**config.mk**
```make
export PLATFORM = ihp-sg13g2
export DESIGN_NAME = mbc_gen
export DESIGN_NICKNAME = d
export VERILOG_FILES = /design/src/rtl/mbc_pkg.sv /design/src/rtl/mbc_dump_fsm.sv /design/src/rtl/mbc_gen.sv
export SDC_FILE = /design/constraint.sdc
export NUM_CORES = 1
export LEC_CHECK = 0
export BUFFER_PORTS_ARGS = -buffer_cell sg13g2_buf_1
export CELL_PAD_IN_SITES_DETAIL_PLACEMENT = 0
export CELL_PAD_IN_SITES_GLOBAL_PLACEMENT = 2
export CORE_UTILIZATION = 27
export DETAILED_ROUTE_END_ITERATION = 10
export PLACE_DENSITY = 0.81
export SYNTH_ARGS = -nofsm -noshare
export SYNTH_HDL_FRONTEND = slang
export SYNTH_HIERARCHICAL = 1
export SYNTH_SLANG_ARGS = --single-unit
```
**constraint.sdc**
```tcl
create_clock -name clockgb -period 1.3 [get_ports clockgb]
set_clock_uncertainty 0.1 [all_clocks]
set_input_delay 0.13 -clock clockgb [delete_from_list [all_inputs] [get_ports clockgb]]
set_output_delay 0.13 -clock clockgb [all_outputs]
set_load 0.02 [all_outputs]
```
**src/rtl/mbc_pkg.sv**
```systemverilog
// mbc_gen shared definitions: register windows, modes, dump states.
// Imported by the controller top and the dump engine.
package mbc_pkg;

  localparam int MODE_MBC1 = 0;
  localparam int MODE_MBC5 = 1;

  localparam logic [3:0] RAM_KEY = 4'hA;

  // address[15:14] regions
  localparam logic [1:0] RGN_ROM0 = 2'b00;
  localparam logic [1:0] RGN_ROMX = 2'b01;

  // address[15:13] windows
  localparam logic [2:0] WIN_RAMEN = 3'b000;
  localparam logic [2:0] WIN_ROMB  = 3'b001;
  localparam logic [2:0] WIN_UPPER = 3'b010;
  localparam logic [2:0] WIN_MODE  = 3'b011;
  localparam logic [2:0] WIN_RAM   = 3'b101;

  typedef enum logic [1:0] {
    DUMP_IDLE,
    DUMP_FETCH,
    DUMP_WAIT,
    DUMP_SEND
  } dump_state_t;

  typedef enum logic [1:0] {
    RD_NONE,
    RD_ROM,
    RD_RAM,
    RD_BLOCK
  } rd_src_t;

  typedef struct packed {
    logic [8:0] rom_bank;
    logic [3:0] upper;
    logic       ram_en;
    logic       mode_sel;
  } mbc_regs_t;

  localparam mbc_regs_t REGS_RST = '{
    rom_bank: 9'd1,
    upper:    4'd0,
    ram_en:   1'b0,
    mode_sel: 1'b0
  };

endpackage

```
**src/rtl/mbc_dump_fsm.sv**
```systemverilog
// Battery-save dump engine: walks all cart RAM in address order
// and streams each byte out over a valid/ready port.
module mbc_dump_fsm
  import mbc_pkg::*;
#(
  parameter int AW = 13
) (
  input  logic          clockgb,
  input  logic          resetn,
  input  logic          start,
  input  logic          ready,
  input  logic [7:0]    rdata,
  output logic [AW-1:0] addr,
  output logic          valid,
  output logic [7:0]    data,
  output logic          busy,
  output logic          started
);

  dump_state_t   state_q;
  dump_state_t   state_d;
  logic [AW-1:0] cnt_q;
  logic [AW-1:0] cnt_d;
  logic [7:0]    data_q;
  logic [7:0]    data_d;

  // State, address counter and held byte
  always_ff @(posedge clockgb or negedge resetn) begin
    if (!resetn) begin
      state_q <= DUMP_IDLE;
      cnt_q   <= '0;
      data_q  <= 8'h00;
    end else begin
      state_q <= state_d;
      cnt_q   <= cnt_d;
      data_q  <= data_d;
    end
  end

  // Next state: one RAM read, one latch, then hold for the consumer
  always_comb begin
    state_d = state_q;
    cnt_d   = cnt_q;
    data_d  = data_q;
    started = 1'b0;
    unique case (state_q)
      DUMP_IDLE: begin
        if (start) begin
          started = 1'b1;
          cnt_d   = '0;
          state_d = DUMP_FETCH;
        end
      end
      DUMP_FETCH: begin
        state_d = DUMP_WAIT;
      end
      DUMP_WAIT: begin
        data_d  = rdata;
        state_d = DUMP_SEND;
      end
      DUMP_SEND: begin
        if (ready) begin
          if (cnt_q == '1) begin
            state_d = DUMP_IDLE;
          end else begin
            cnt_d   = cnt_q + AW'(1);
            state_d = DUMP_FETCH;
          end
        end
      end
      default: state_d = DUMP_IDLE;
    endcase
  end

  assign addr  = cnt_q;
  assign data  = data_q;
  assign valid = (state_q == DUMP_SEND);
  assign busy  = (state_q != DUMP_IDLE);

endmodule

```
**src/rtl/mbc_gen.sv**
```systemverilog
// Parametrised MBC1/MBC5 cartridge bank controller with
// a cart RAM dump port for battery saves.
module mbc_gen
  import mbc_pkg::*;
#(
  parameter int MODE          = MODE_MBC1,
  parameter int ROM_BANK_BITS = 7,
  parameter int RAM_BANK_BITS = 2
) (
  input  logic                       clockgb,
  input  logic                       resetn,
  input  logic [15:0]                address,
  input  logic [7:0]                 indata,
  output logic [7:0]                 outdata,
  input  logic                       load,
  input  logic                       store,
  output logic [ROM_BANK_BITS+13:0]  rom_addr,
  input  logic [7:0]                 rom_data,
  output logic [RAM_BANK_BITS+12:0]  ram_addr,
  output logic [7:0]                 ram_wdata,
  output logic                       ram_we,
  input  logic [7:0]                 ram_rdata,
  input  logic                       dump_start,
  output logic                       dump_valid,
  input  logic                       dump_ready,
  output logic [7:0]                 dump_data,
  output logic                       dump_busy,
  output logic                       ram_dirty
);

  localparam int ROM_AW = ROM_BANK_BITS + 14;
  localparam int RAM_AW = RAM_BANK_BITS + 13;

  mbc_regs_t         regs_q;
  mbc_regs_t         regs_d;
  rd_src_t           rd_q;
  rd_src_t           rd_d;
  logic [8:0]        rom_sel;
  logic [3:0]        ram_sel;
  logic [RAM_AW-1:0] dump_addr;
  logic              dump_started;
  logic              in_ram;

  assign in_ram = (address[15:13] == WIN_RAM);

  mbc_dump_fsm #(
    .AW(RAM_AW)
  ) u_dump (
    .clockgb (clockgb),
    .resetn  (resetn),
    .start   (dump_start),
    .ready   (dump_ready),
    .rdata   (ram_rdata),
    .addr    (dump_addr),
    .valid   (dump_valid),
    .data    (dump_data),
    .busy    (dump_busy),
    .started (dump_started)
  );

  // Banking registers
  always_ff @(posedge clockgb or negedge resetn) begin
    if (!resetn) begin
      regs_q <= REGS_RST;
    end else begin
      regs_q <= regs_d;
    end
  end

  // Register writes decoded from the ROM window
  always_comb begin
    regs_d = regs_q;
    if (store && !address[15]) begin
      unique case (1'b1)
        address[15:13] == WIN_RAMEN: begin
          regs_d.ram_en = (indata[3:0] == RAM_KEY);
        end
        address[15:13] == WIN_ROMB: begin
          if (MODE == MODE_MBC5) begin
            if (address[12]) begin
              regs_d.rom_bank[8] = indata[0];
            end else begin
              regs_d.rom_bank[7:0] = indata;
            end
          end else begin
            regs_d.rom_bank[4:0] =
              (indata[4:0] == 5'd0) ? 5'd1 : indata[4:0];
          end
        end
        address[15:13] == WIN_UPPER: begin
          if (MODE == MODE_MBC5) begin
            regs_d.upper = indata[3:0];
          end else begin
            regs_d.upper = {2'b00, indata[1:0]};
          end
        end
        address[15:13] == WIN_MODE: begin
          if (MODE == MODE_MBC1) begin
            regs_d.mode_sel = indata[0];
          end
        end
        default: regs_d = regs_q;
      endcase
    end
  end

  // Effective ROM and RAM bank for the current address
  always_comb begin
    rom_sel = 9'd0;
    ram_sel = 4'd0;
    if (MODE == MODE_MBC5) begin
      if (address[15:14] == RGN_ROMX) begin
        rom_sel = regs_q.rom_bank;
      end
      ram_sel = regs_q.upper;
    end else begin
      if (address[15:14] == RGN_ROMX) begin
        rom_sel = {2'b00, regs_q.upper[1:0],
                   regs_q.rom_bank[4:0]};
      end else if (address[15:14] == RGN_ROM0
                   && regs_q.mode_sel) begin
        rom_sel = {2'b00, regs_q.upper[1:0], 5'd0};
      end
      if (regs_q.mode_sel) begin
        ram_sel = regs_q.upper;
      end
    end
  end

  assign rom_addr  = ROM_AW'({rom_sel, address[13:0]});
  assign ram_addr  = dump_busy ? dump_addr
                   : RAM_AW'({ram_sel, address[12:0]});
  assign ram_wdata = indata;
  assign ram_we    = store && in_ram && regs_q.ram_en
                   && !dump_busy;

  // Source of the read data returned next cycle
  always_comb begin
    rd_d = RD_NONE;
    if (load) begin
      if (!address[15]) begin
        rd_d = RD_ROM;
      end else if (in_ram) begin
        rd_d = (regs_q.ram_en && !dump_busy) ? RD_RAM
                                             : RD_BLOCK;
      end
    end
  end

  // Read source and dirty flag
  always_ff @(posedge clockgb or negedge resetn) begin
    if (!resetn) begin
      rd_q      <= RD_NONE;
      ram_dirty <= 1'b0;
    end else begin
      rd_q <= rd_d;
      if (dump_started) begin
        ram_dirty <= 1'b0;
      end else if (ram_we) begin
        ram_dirty <= 1'b1;
      end
    end
  end

  // Bus read data; zero when not driving
  always_comb begin
    outdata = 8'h00;
    case (rd_q)
      RD_ROM:   outdata = rom_data;
      RD_RAM:   outdata = ram_rdata;
      RD_BLOCK: outdata = 8'hFF;
      default:  outdata = 8'h00;
    endcase
  end

endmodule

```
==> impl_metrics.tcl, run 1 <==
set metrics [dict create \
    worstHoldEndpoint "regs_q[10]$_DFFE_PN0P_" \
    seq_power_share 0.536 \
    swShare 0.289 \
    min_period_ns 1.22 \
    track_usage 0.0551 \
    start_util 0.281 \
    ys_seq_area_frac 0.457 \
    instances_no_fill 368 \
    fin_area_um2 5050 \
    firstDrtPassIters 4 \
    root_buffer "buf_4" \
    holdWs_ns 0.0241 \
    slowest_stage "or4_1" \
    synth_area_um2 3960 \
    postSynthAreaPerCell_um2 16.3 \
    multiInputGateArea_um2 1860 \
    utilization 0.358 \
    max-slew-margin-rel 0.895 \
    power_switching_mw 1.18 \
    cts_made_buffers 9 \
    area_delta_synth_final_pct 27.5 \
    cp.buffers_inverters 0 \
    fin_total_pwr_mw 4.08 \
    internal-power_mw 2.90 \
    clkPwrFrac 0.130 \
    crit_path_start_kind "flop" \
    core-area_um2 14100 \
    hold_viol_final 0 \
    grt_pass1_vias 2220 \
    drtIter0Drc 96 \
    final.period_utilization 0.936 \
    die_h_um 156 \
    ys_types 28 \
    die_x_um 156 \
    cts_tree "built" \
    status "completed" \
    grt_antenna_before_repair 0 \
    synth_area_leaders "dfrbpq_1, mux2_1, nor2_1" \
    cp-end-kind "flop" \
    dp_cells 342 \
    reg2reg_from "u_dump/addr[6]$_DFFE_PN0P_" \
    grt_max_degree 9 \
    clockBufferDepth 2 \
    dr_wl_metal3_mm 4.47 \
    layout-drive-gt1-share 0.0707 \
    vdd_drop_max_v 0.00622 \
    synth.most_common_cell "dfrbpq_1" \
    overflow 0 \
    die_area_um2 24400 \
    crit_chain "nand4_1, or4_1, nor3_1, mux2_1" \
    dr_wl_metal4_um 155 \
    slowest_delay_ns 0.28 \
    slew_violations 0 \
    reg2reg_depth 4 \
    grt_pass1_wl_mm 14.9 \
    syn-instance-count 243 \
    crit_cells 4 \
    hold_class "in -> reg" \
    synth_top_cell_area_share 0.457 \
    synthFlopType "dfrbpq_1" \
    vias 2079 \
    ant_nets 0 \
    max_freq_mhz 822 \
    syn_nets 289 \
    crit_fanout 5 \
    regArea_um2 1820 \
    r2r_slack_ns 0.08 \
    critPathArrivalTime_ns 1.23 \
    port-buffer-count 103 \
    placed_area_um2 4670 \
    wirelength_mm 9.66 \
    worstPathRequired_ns 1.32 \
    wl_per_cell_um 26.3 \
    synth_top_area_cell "dfrbpq_1" \
    worstMarginPinSlew_ns 0.264 \
    wirelength_metal2_mm 5.04 \
    p_leak_nw 586 \
    p_comb_frac 0.334 \
    taps 0 \
    yosys_register_bits 37 \
    place.gp.congestion 0.522 \
    r2r-end "u_dump/addr[12]$_DFFE_PN0P_" \
    maxCapViolCount 0 \
    ios 110 \
    min_from "indata[4]" \
    avgViaCountPerCell 5.65 \
    setup_viol 0 \
    clk_latency_ns 0.23 \
    clk_pin_slew_ns 0.04 \
    hpwl_mm 7.94 \
    num_rows 31 \
    clkSinkCount 37 \
    hold_depth 2 \
    drv_fanout 0 \
    diodes 0 \
    cts_htree_levels 3 \
    critPathTopFamily "simple AND/OR/NAND/NOR gates" \
    drc 0 \
    synthTopCellsByCount "dfrbpq_1, mux2_1, nor2_1" \
    yosys_warnings 4 \
    powerDensity_nw_per_um2 808 \
    fillCellCount 934 \
    nNetsFinal 413 \
    crit_type "reg -> reg" \
]
## registers in the layout, summed over array words and instances (netlist names)
signal and flops:
regs_q 9, u_dump/state_q 2, rd_q 2, u_dump/addr 15, ram_dirty 1, u_dump/data 8
## area by class of cell
cell class / count / share of cell area
sequential: 37 / 0.359
multi-input combinational: 164 / 0.368
clock inverter: 3 / 0.00323
clock buffer: 9 / 0.0258
timing repair buffer: 140 / 0.226
inverter: 15 / 0.0172
## per-layer routing
metal | up-vias | global-route usage | part of all wire
Metal1 | 1111 | - | -
Metal2 | 943 | 0.135 | 0.52
Metal3 | 25 | 0.0901 | 0.46
Metal4 | 0 | 0.000187 | 0.016
Metal5 | - | 0 | 0
## through the flow
step                      setup TNS, ns  worst slack [ns]
after CTS                             0           0.00602
after floorplan                       0            0.0925
after global routing           -0.00382          -0.00382
after global placement                0            0.0784
after detailed placement              0            0.0492
final                                 0            0.0830
## layout by cell type (no fill, tap or decap), types with 7 or more instances in the layout
cell type        n
mux2_1          35
buf_1          121
dfrbpq_1        35
and2_1          11
buf_2            8
inv_1           17
a21oi_1         15
dlygate4sd3_1    9
nand3_1         11
o21ai_1          7
buf_4            9
nor2_1          30
## worst register-to-register path, stage delays in order, from the launching register on
cell	delay, ns
dfrbpq_1	0.22
nand4_1	0.20
or4_1	0.28
nor3_1	0.13
mux2_1	0.18
## power by group through the flow
stage	Clock [mW]	Sequential [mW]	Combinational, mW
finish	0.531	2.19	1.37
detailed placement	0	2.21	1.33
CTS	0.554	2.19	1.37
global placement	0	2.20	1.32
global route	0.602	2.23	1.52
floorplan	0	2.26	0.802
## logic make-up after synthesis
family,Yosys count,share of synthesized area
AND/OR/NAND/NOR,99,0.231
flip-flops,37,0.457
AO/OA/AOI/OAI,30,0.0764
buffers and inverters,42,0.0755
multiplexers,35,0.160
## how the worst max path moves through the flow
| stage | from | slack (ns) | endpoint |
|---|---|---|---|
| floorplan | u_dump/state_q[1]$_DFFE_PN0P_ | 0.09 | u_dump/addr[11]$_DFFE_PN0P_ |
| global placement | u_dump/addr[6]$_DFFE_PN0P_ | 0.08 | u_dump/addr[12]$_DFFE_PN0P_ |
| detailed placement | u_dump/addr[6]$_DFFE_PN0P_ | 0.05 | u_dump/addr[12]$_DFFE_PN0P_ |
| CTS | u_dump/state_q[0]$_DFFE_PN0P_ | 0.006 | ram_we |
| global route | u_dump/state_q[1]$_DFFE_PN0P_ | -0.004 | ram_we |
| finish | u_dump/addr[6]$_DFFE_PN0P_ | 0.08 | u_dump/addr[12]$_DFFE_PN0P_ |
## repair_timing
action                                  4_1_cts  5_1_grt
setup buffers                                 1        4
gates cloned                                  0        0
pin swaps                                     1        4
endpoints found under the setup margin       14       20
hold buffers                                  7        2
resized for setup                             6        7
endpoints found under the hold margin         8        2
Note: power is estimated with default switching activity, not from simulation.
==> inputs of run 2 (changes only) <==
--- a/constraint.sdc
+++ b/constraint.sdc
@@ -4,2 +4,2 @@
 set_output_delay 0.13 -clock clockgb [all_outputs]
-set_load 0.02 [all_outputs]
+set_load 0.01 [all_outputs]
==> impl_metrics.tcl, run 2 (same netlist as run 1, synthesis figures left out) <==
set metrics [dict create \
    cts_made_buffers 9 \
    violations "setup timing" \
    min_period_ns 1.31 \
    status "complete, but fails checks" \
    hold_class "in -> reg" \
    num_rows 31 \
    die_h_um 156 \
    diodes 0 \
    drc 0 \
    die_x_um 156 \
    track_usage 0.0545 \
    ios 110 \
    grt_pass1_wl_mm 14.8 \
    hpwl_mm 7.96 \
    maxCapViolCount 0 \
    layout_common_cells "buf_1, mux2_1, dfrbpq_1, nor2_1, inv_1" \
    avgViaCountPerCell 5.64 \
    overflow 0 \
    regArea_um2 1820 \
    core-area_um2 14100 \
    cts_tree "built" \
    wl_per_cell_um 26.2 \
    multiInputGateArea_um2 1870 \
    layout_commonest_cell "buf_1" \
    die_area_um2 24400 \
    area_delta_synth_final_pct 26.7 \
    worstPathRequired_ns 1.31 \
    worstMarginPinSlew_ns 0.286 \
    reg2reg_depth 6 \
    start_util 0.281 \
    powerDensity_nw_per_um2 783 \
    place.gp.congestion 0.520 \
    max_freq_mhz 766 \
    grt_antenna_before_repair 0 \
    clk_latency_ns 0.22 \
    max-slew-margin-rel 0.886 \
    final.period_utilization 1.00 \
    critPathArrivalTime_ns 1.31 \
    crit_path_start_kind "flop" \
    slew_violations 0 \
    firstDrtPassIters 4 \
    wirelength_mm 9.63 \
    instances_no_fill 368 \
    root_buffer "buf_4" \
    grt_max_degree 9 \
    largest_reg_flops 15 \
    rsz0062_at_grt "true" \
    ant_nets 0 \
    cts_htree_levels 3 \
    hold_depth 2 \
    place_ws_ns 0.00167 \
    crit_fanout 6 \
    p_leak_nw 584 \
    crit_type "reg -> reg" \
    nNetsFinal 413 \
    setup_viol 2 \
    clockBufferDepth 2 \
    drv_fanout 0 \
    hold_viol_final 0 \
    fillCellCount 961 \
    layout-drive-gt1-share 0.0652 \
    setup_slack_ns -0.00583 \
    clk_pin_slew_ns 0.04 \
    dp_cells 343 \
    port-buffer-count 103 \
    taps 0 \
    clkSinkCount 37 \
    cp-end-kind "flop" \
    vias 2074 \
    grt_pass1_vias 2139 \
    drtIter0Drc 121 \
    vdd_drop_max_v 0.0118 \
]
-- run 2: changes by cell type in the layout (fill, tap and decap cells not counted), sizes merged --
| cell | previous run | this run |
|---|---|---|
| buf | 140 | 142 |
| dlygate4sd3 | 9 | 7 |
-- run 2: what timing repair did --
action / in CTS / in global routing
endpoints found under the setup margin: 16 / 18
pin swaps: 0 / 5
hold buffers: 5 / 2
resized for setup: 4 / 7
setup buffers: 1 / 5
hold endpoints to repair: 6 / 2
-- run 2: through the flow --
step	setup TNS, ns	cell area [µm²]	utilization	power, mW	hold slack, ns
after floorplan	0	3960	-	2.92	0.117
after global placement	0	4680	0.331	3.38	0.160
after detailed placement	0	4680	0.331	3.39	0.160
after CTS	0	4920	0.349	3.94	0.000947
after global routing	-0.190	5020	0.356	4.19	0.00366
final	-0.00790	5020	0.356	3.93	0.0176
-- run 2: worst paths after layout --
path | from | endpoint | slack, ns
setup / recovery | u_dump/state_q[0]$_DFFE_PN0P_ | u_dump/addr[12]$_DFFE_PN0P_ | -0.006
hold / removal | ram_rdata[4] | u_dump/data[4]$_DFFE_PN0P_ | 0.02
setup reg to reg | u_dump/state_q[0]$_DFFE_PN0P_ | u_dump/addr[12]$_DFFE_PN0P_ | -0.006
hold reg to reg | ram_dirty$_DFFE_PN0P_ | ram_dirty$_DFFE_PN0P_ | 0.20
max in group asynchronous | resetn | u_dump/addr[6]$_DFFE_PN0P_ | 0.66
min in group asynchronous | resetn | u_dump/addr[3]$_DFFE_PN0P_ | 0.14
-- run 2: final cells by class --
class | instances | area share
flip-flops and latches | 37 | 0.362
repair buffers | 140 | 0.221
clock inverters | 3 | 0.00325
multi-input cells | 164 | 0.372
clock buffers | 9 | 0.0260
inverters | 15 | 0.0166
-- run 2: report_power, final --
part | internal (mW) | switching, mW
Sequential | 2.03 | 0.148
Combinational | 0.608 | 0.627
Clock | 0.260 | 0.259
Total | 2.90 | 1.03
-- run 2: critical path: stages (launching register included) --
cell and delay [ns]:
dfrbpq_2 0.20, buf_1 0.09, nand3_1 0.08, buf_2 0.13, or4_1 0.27, nor3_1 0.13
mux2_1 0.19
-- run 2: per-layer routing --
| layer | global-route usage | wire (µm) |
|---|---|---|
| Metal4 | 0.000187 | 112 |
| Metal2 | 0.136 | 5130 |
| Metal5 | 0 | 0 |
| Metal3 | 0.0874 | 4390 |
==> inputs of run 3 (changes only) <==
- REMOVE_ABC_BUFFERS: not set -> 1
==> impl_metrics.tcl, run 3 (same netlist as run 1, synthesis figures left out) <==
set metrics [dict create \
    port-buffer-count 103 \
    hpwl_mm 7.78 \
    die_area_um2 24400 \
    overflow 0 \
    hold_viol_final 0 \
    maxCapViolCount 0 \
    crit_type "reg -> reg" \
    ant_nets 0 \
    vdd_drop_max_v 0.00860 \
    worstPathRequired_ns 1.30 \
    fin_total_pwr_mw 3.95 \
    gr-usage-metal3 0.0951 \
    layout_commonest_cell "buf_1" \
    num_rows 31 \
    setup_viol 0 \
    clk_latency_ns 0.23 \
    max-slew-margin-rel 0.885 \
    wl_per_cell_um 25.3 \
    cts_htree_levels 3 \
    layout_common_cells "buf_1, mux2_1, dfrbpq_1, nor2_1, inv_1" \
    metal2_usage 0.122 \
    nNetsFinal 423 \
    clkSinkCount 37 \
    status "completed" \
    placed_area_um2 4700 \
    min_period_ns 1.20 \
    track_usage 0.0537 \
    fillCellCount 955 \
    crit_path_start_kind "flop" \
    firstDrtPassIters 4 \
    layout-drive-gt1-share 0.0688 \
    max_freq_mhz 832 \
    cts_tree "built" \
    grtUsagemetal4 0 \
    place.gp.congestion 0.534 \
    final.period_utilization 0.925 \
    diodes 0 \
    clk_pin_slew_ns 0.04 \
    start_util 0.281 \
    p_leak_nw 577 \
    fin_area_um2 5150 \
    taps 0 \
    worstMarginPinSlew_ns 0.289 \
    area_delta_synth_final_pct 29.9 \
    crit_fanout 4 \
    setup_tns_ns 0 \
    clockBufferDepth 2 \
    drtIter0Drc 44 \
    drv_fanout 0 \
    grt_antenna_before_repair 0 \
    grt_pass1_vias 2215 \
    critPathArrivalTime_ns 1.20 \
    avgViaCountPerCell 5.55 \
    ios 110 \
    die_h_um 156 \
    slew_violations 0 \
    root_buffer "buf_4" \
    cts_made_buffers 9 \
    powerDensity_nw_per_um2 768 \
    hold_class "in -> async" \
    rsz0062_at_grt "true" \
    grt_max_degree 9 \
    utilization 0.365 \
    drc 0 \
    wirelength_mm 9.57 \
    die_x_um 156 \
    top_usage_layer "Metal2" \
    largest_reg_flops 15 \
    core-area_um2 14100 \
    vias 2097 \
    cp-end-kind "flop" \
    grt_pass1_wl_mm 14.5 \
]
==> run 3: changes by cell type in the layout (fill, tap and decap cells not counted), sizes merged <==
cell and delta:
buf +8, dlygate4sd3 +2
==> run 3: final timing paths <==
| kind | from | to | slack [ns] | depth (start not counted) |
|---|---|---|---|---|
| worst max-delay path | u_dump/addr[4]$_DFFE_PN0P_ | u_dump/addr[10]$_DFFE_PN0P_ | 0.1 | 6 |
| worst min-delay path | resetn | regs_q[10]$_DFFE_PN0P_ | 0.03 | 1 |
| worst max register to register | u_dump/addr[4]$_DFFE_PN0P_ | u_dump/addr[10]$_DFFE_PN0P_ | 0.1 | 6 |
| worst min register to register | ram_dirty$_DFFE_PN0P_ | ram_dirty$_DFFE_PN0P_ | 0.20 | 2 |
| max in group asynchronous | resetn | u_dump/addr[4]$_DFFE_PN0P_ | 0.67 | 3 |
| min in group clockgb | indata[4] | regs_q[10]$_DFFE_PN0P_ | 0.03 | 2 |
==> run 3: stage by stage <==
stage / setup WS, ns / hold WS [ns] / instances
finish: 0.0978 / 0.0260 / 378
detailed placement: 0.0540 / 0.160 / 345
CTS: 0.00269 / 0.00479 / 365
global route: -0.00484 / 0.0163 / 378
floorplan: 0.0920 / 0.117 / 216
global placement: 0.0689 / 0.160 / 345
==> run 3: final cells by class <==
type                            count  area (µm²)  share of cell area
Sequential cell                    37        1820               0.353
Clock buffer                        9         131              0.0254
Inverter                           15        83.5              0.0162
Timing Repair Buffer              150        1230               0.239
Multi-Input combinational cell    164        1870               0.363
Clock inverter                      3        16.3             0.00317
==> run 3: per-layer routing <==
| metal | vias to the layer above | part of all wire | routed length, µm |
|---|---|---|---|
| Metal5 | - | 0.00042 | 4 |
| Metal4 | 2 | 0.0059 | 56 |
| Metal3 | 22 | 0.49 | 4730 |
| Metal2 | 948 | 0.50 | 4770 |
| Metal1 | 1125 | - | - |
==> run 3: power by group <==
part | switching, mW | internal, mW
clock | 0.272 | 0.260
combinational | 0.590 | 0.626
sequential | 0.174 | 2.03
total | 1.04 | 2.92
==> run 3: worst max-delay path: stages (launching register included) <==
cell	delay, ns
dfrbpq_1	0.22
nand4_1	0.11
buf_2	0.12
or4_1	0.23
buf_1	0.10
or3_1	0.13
a21oi_1	0.07
==> run 3: what timing repair did <==
action	4_1_cts	5_1_grt
endpoints found under the setup margin	16	15
endpoints found under the hold margin	9	1
gates resized for setup	5	6
pin swaps	1	4
setup buffers	0	12
hold buffers	8	1
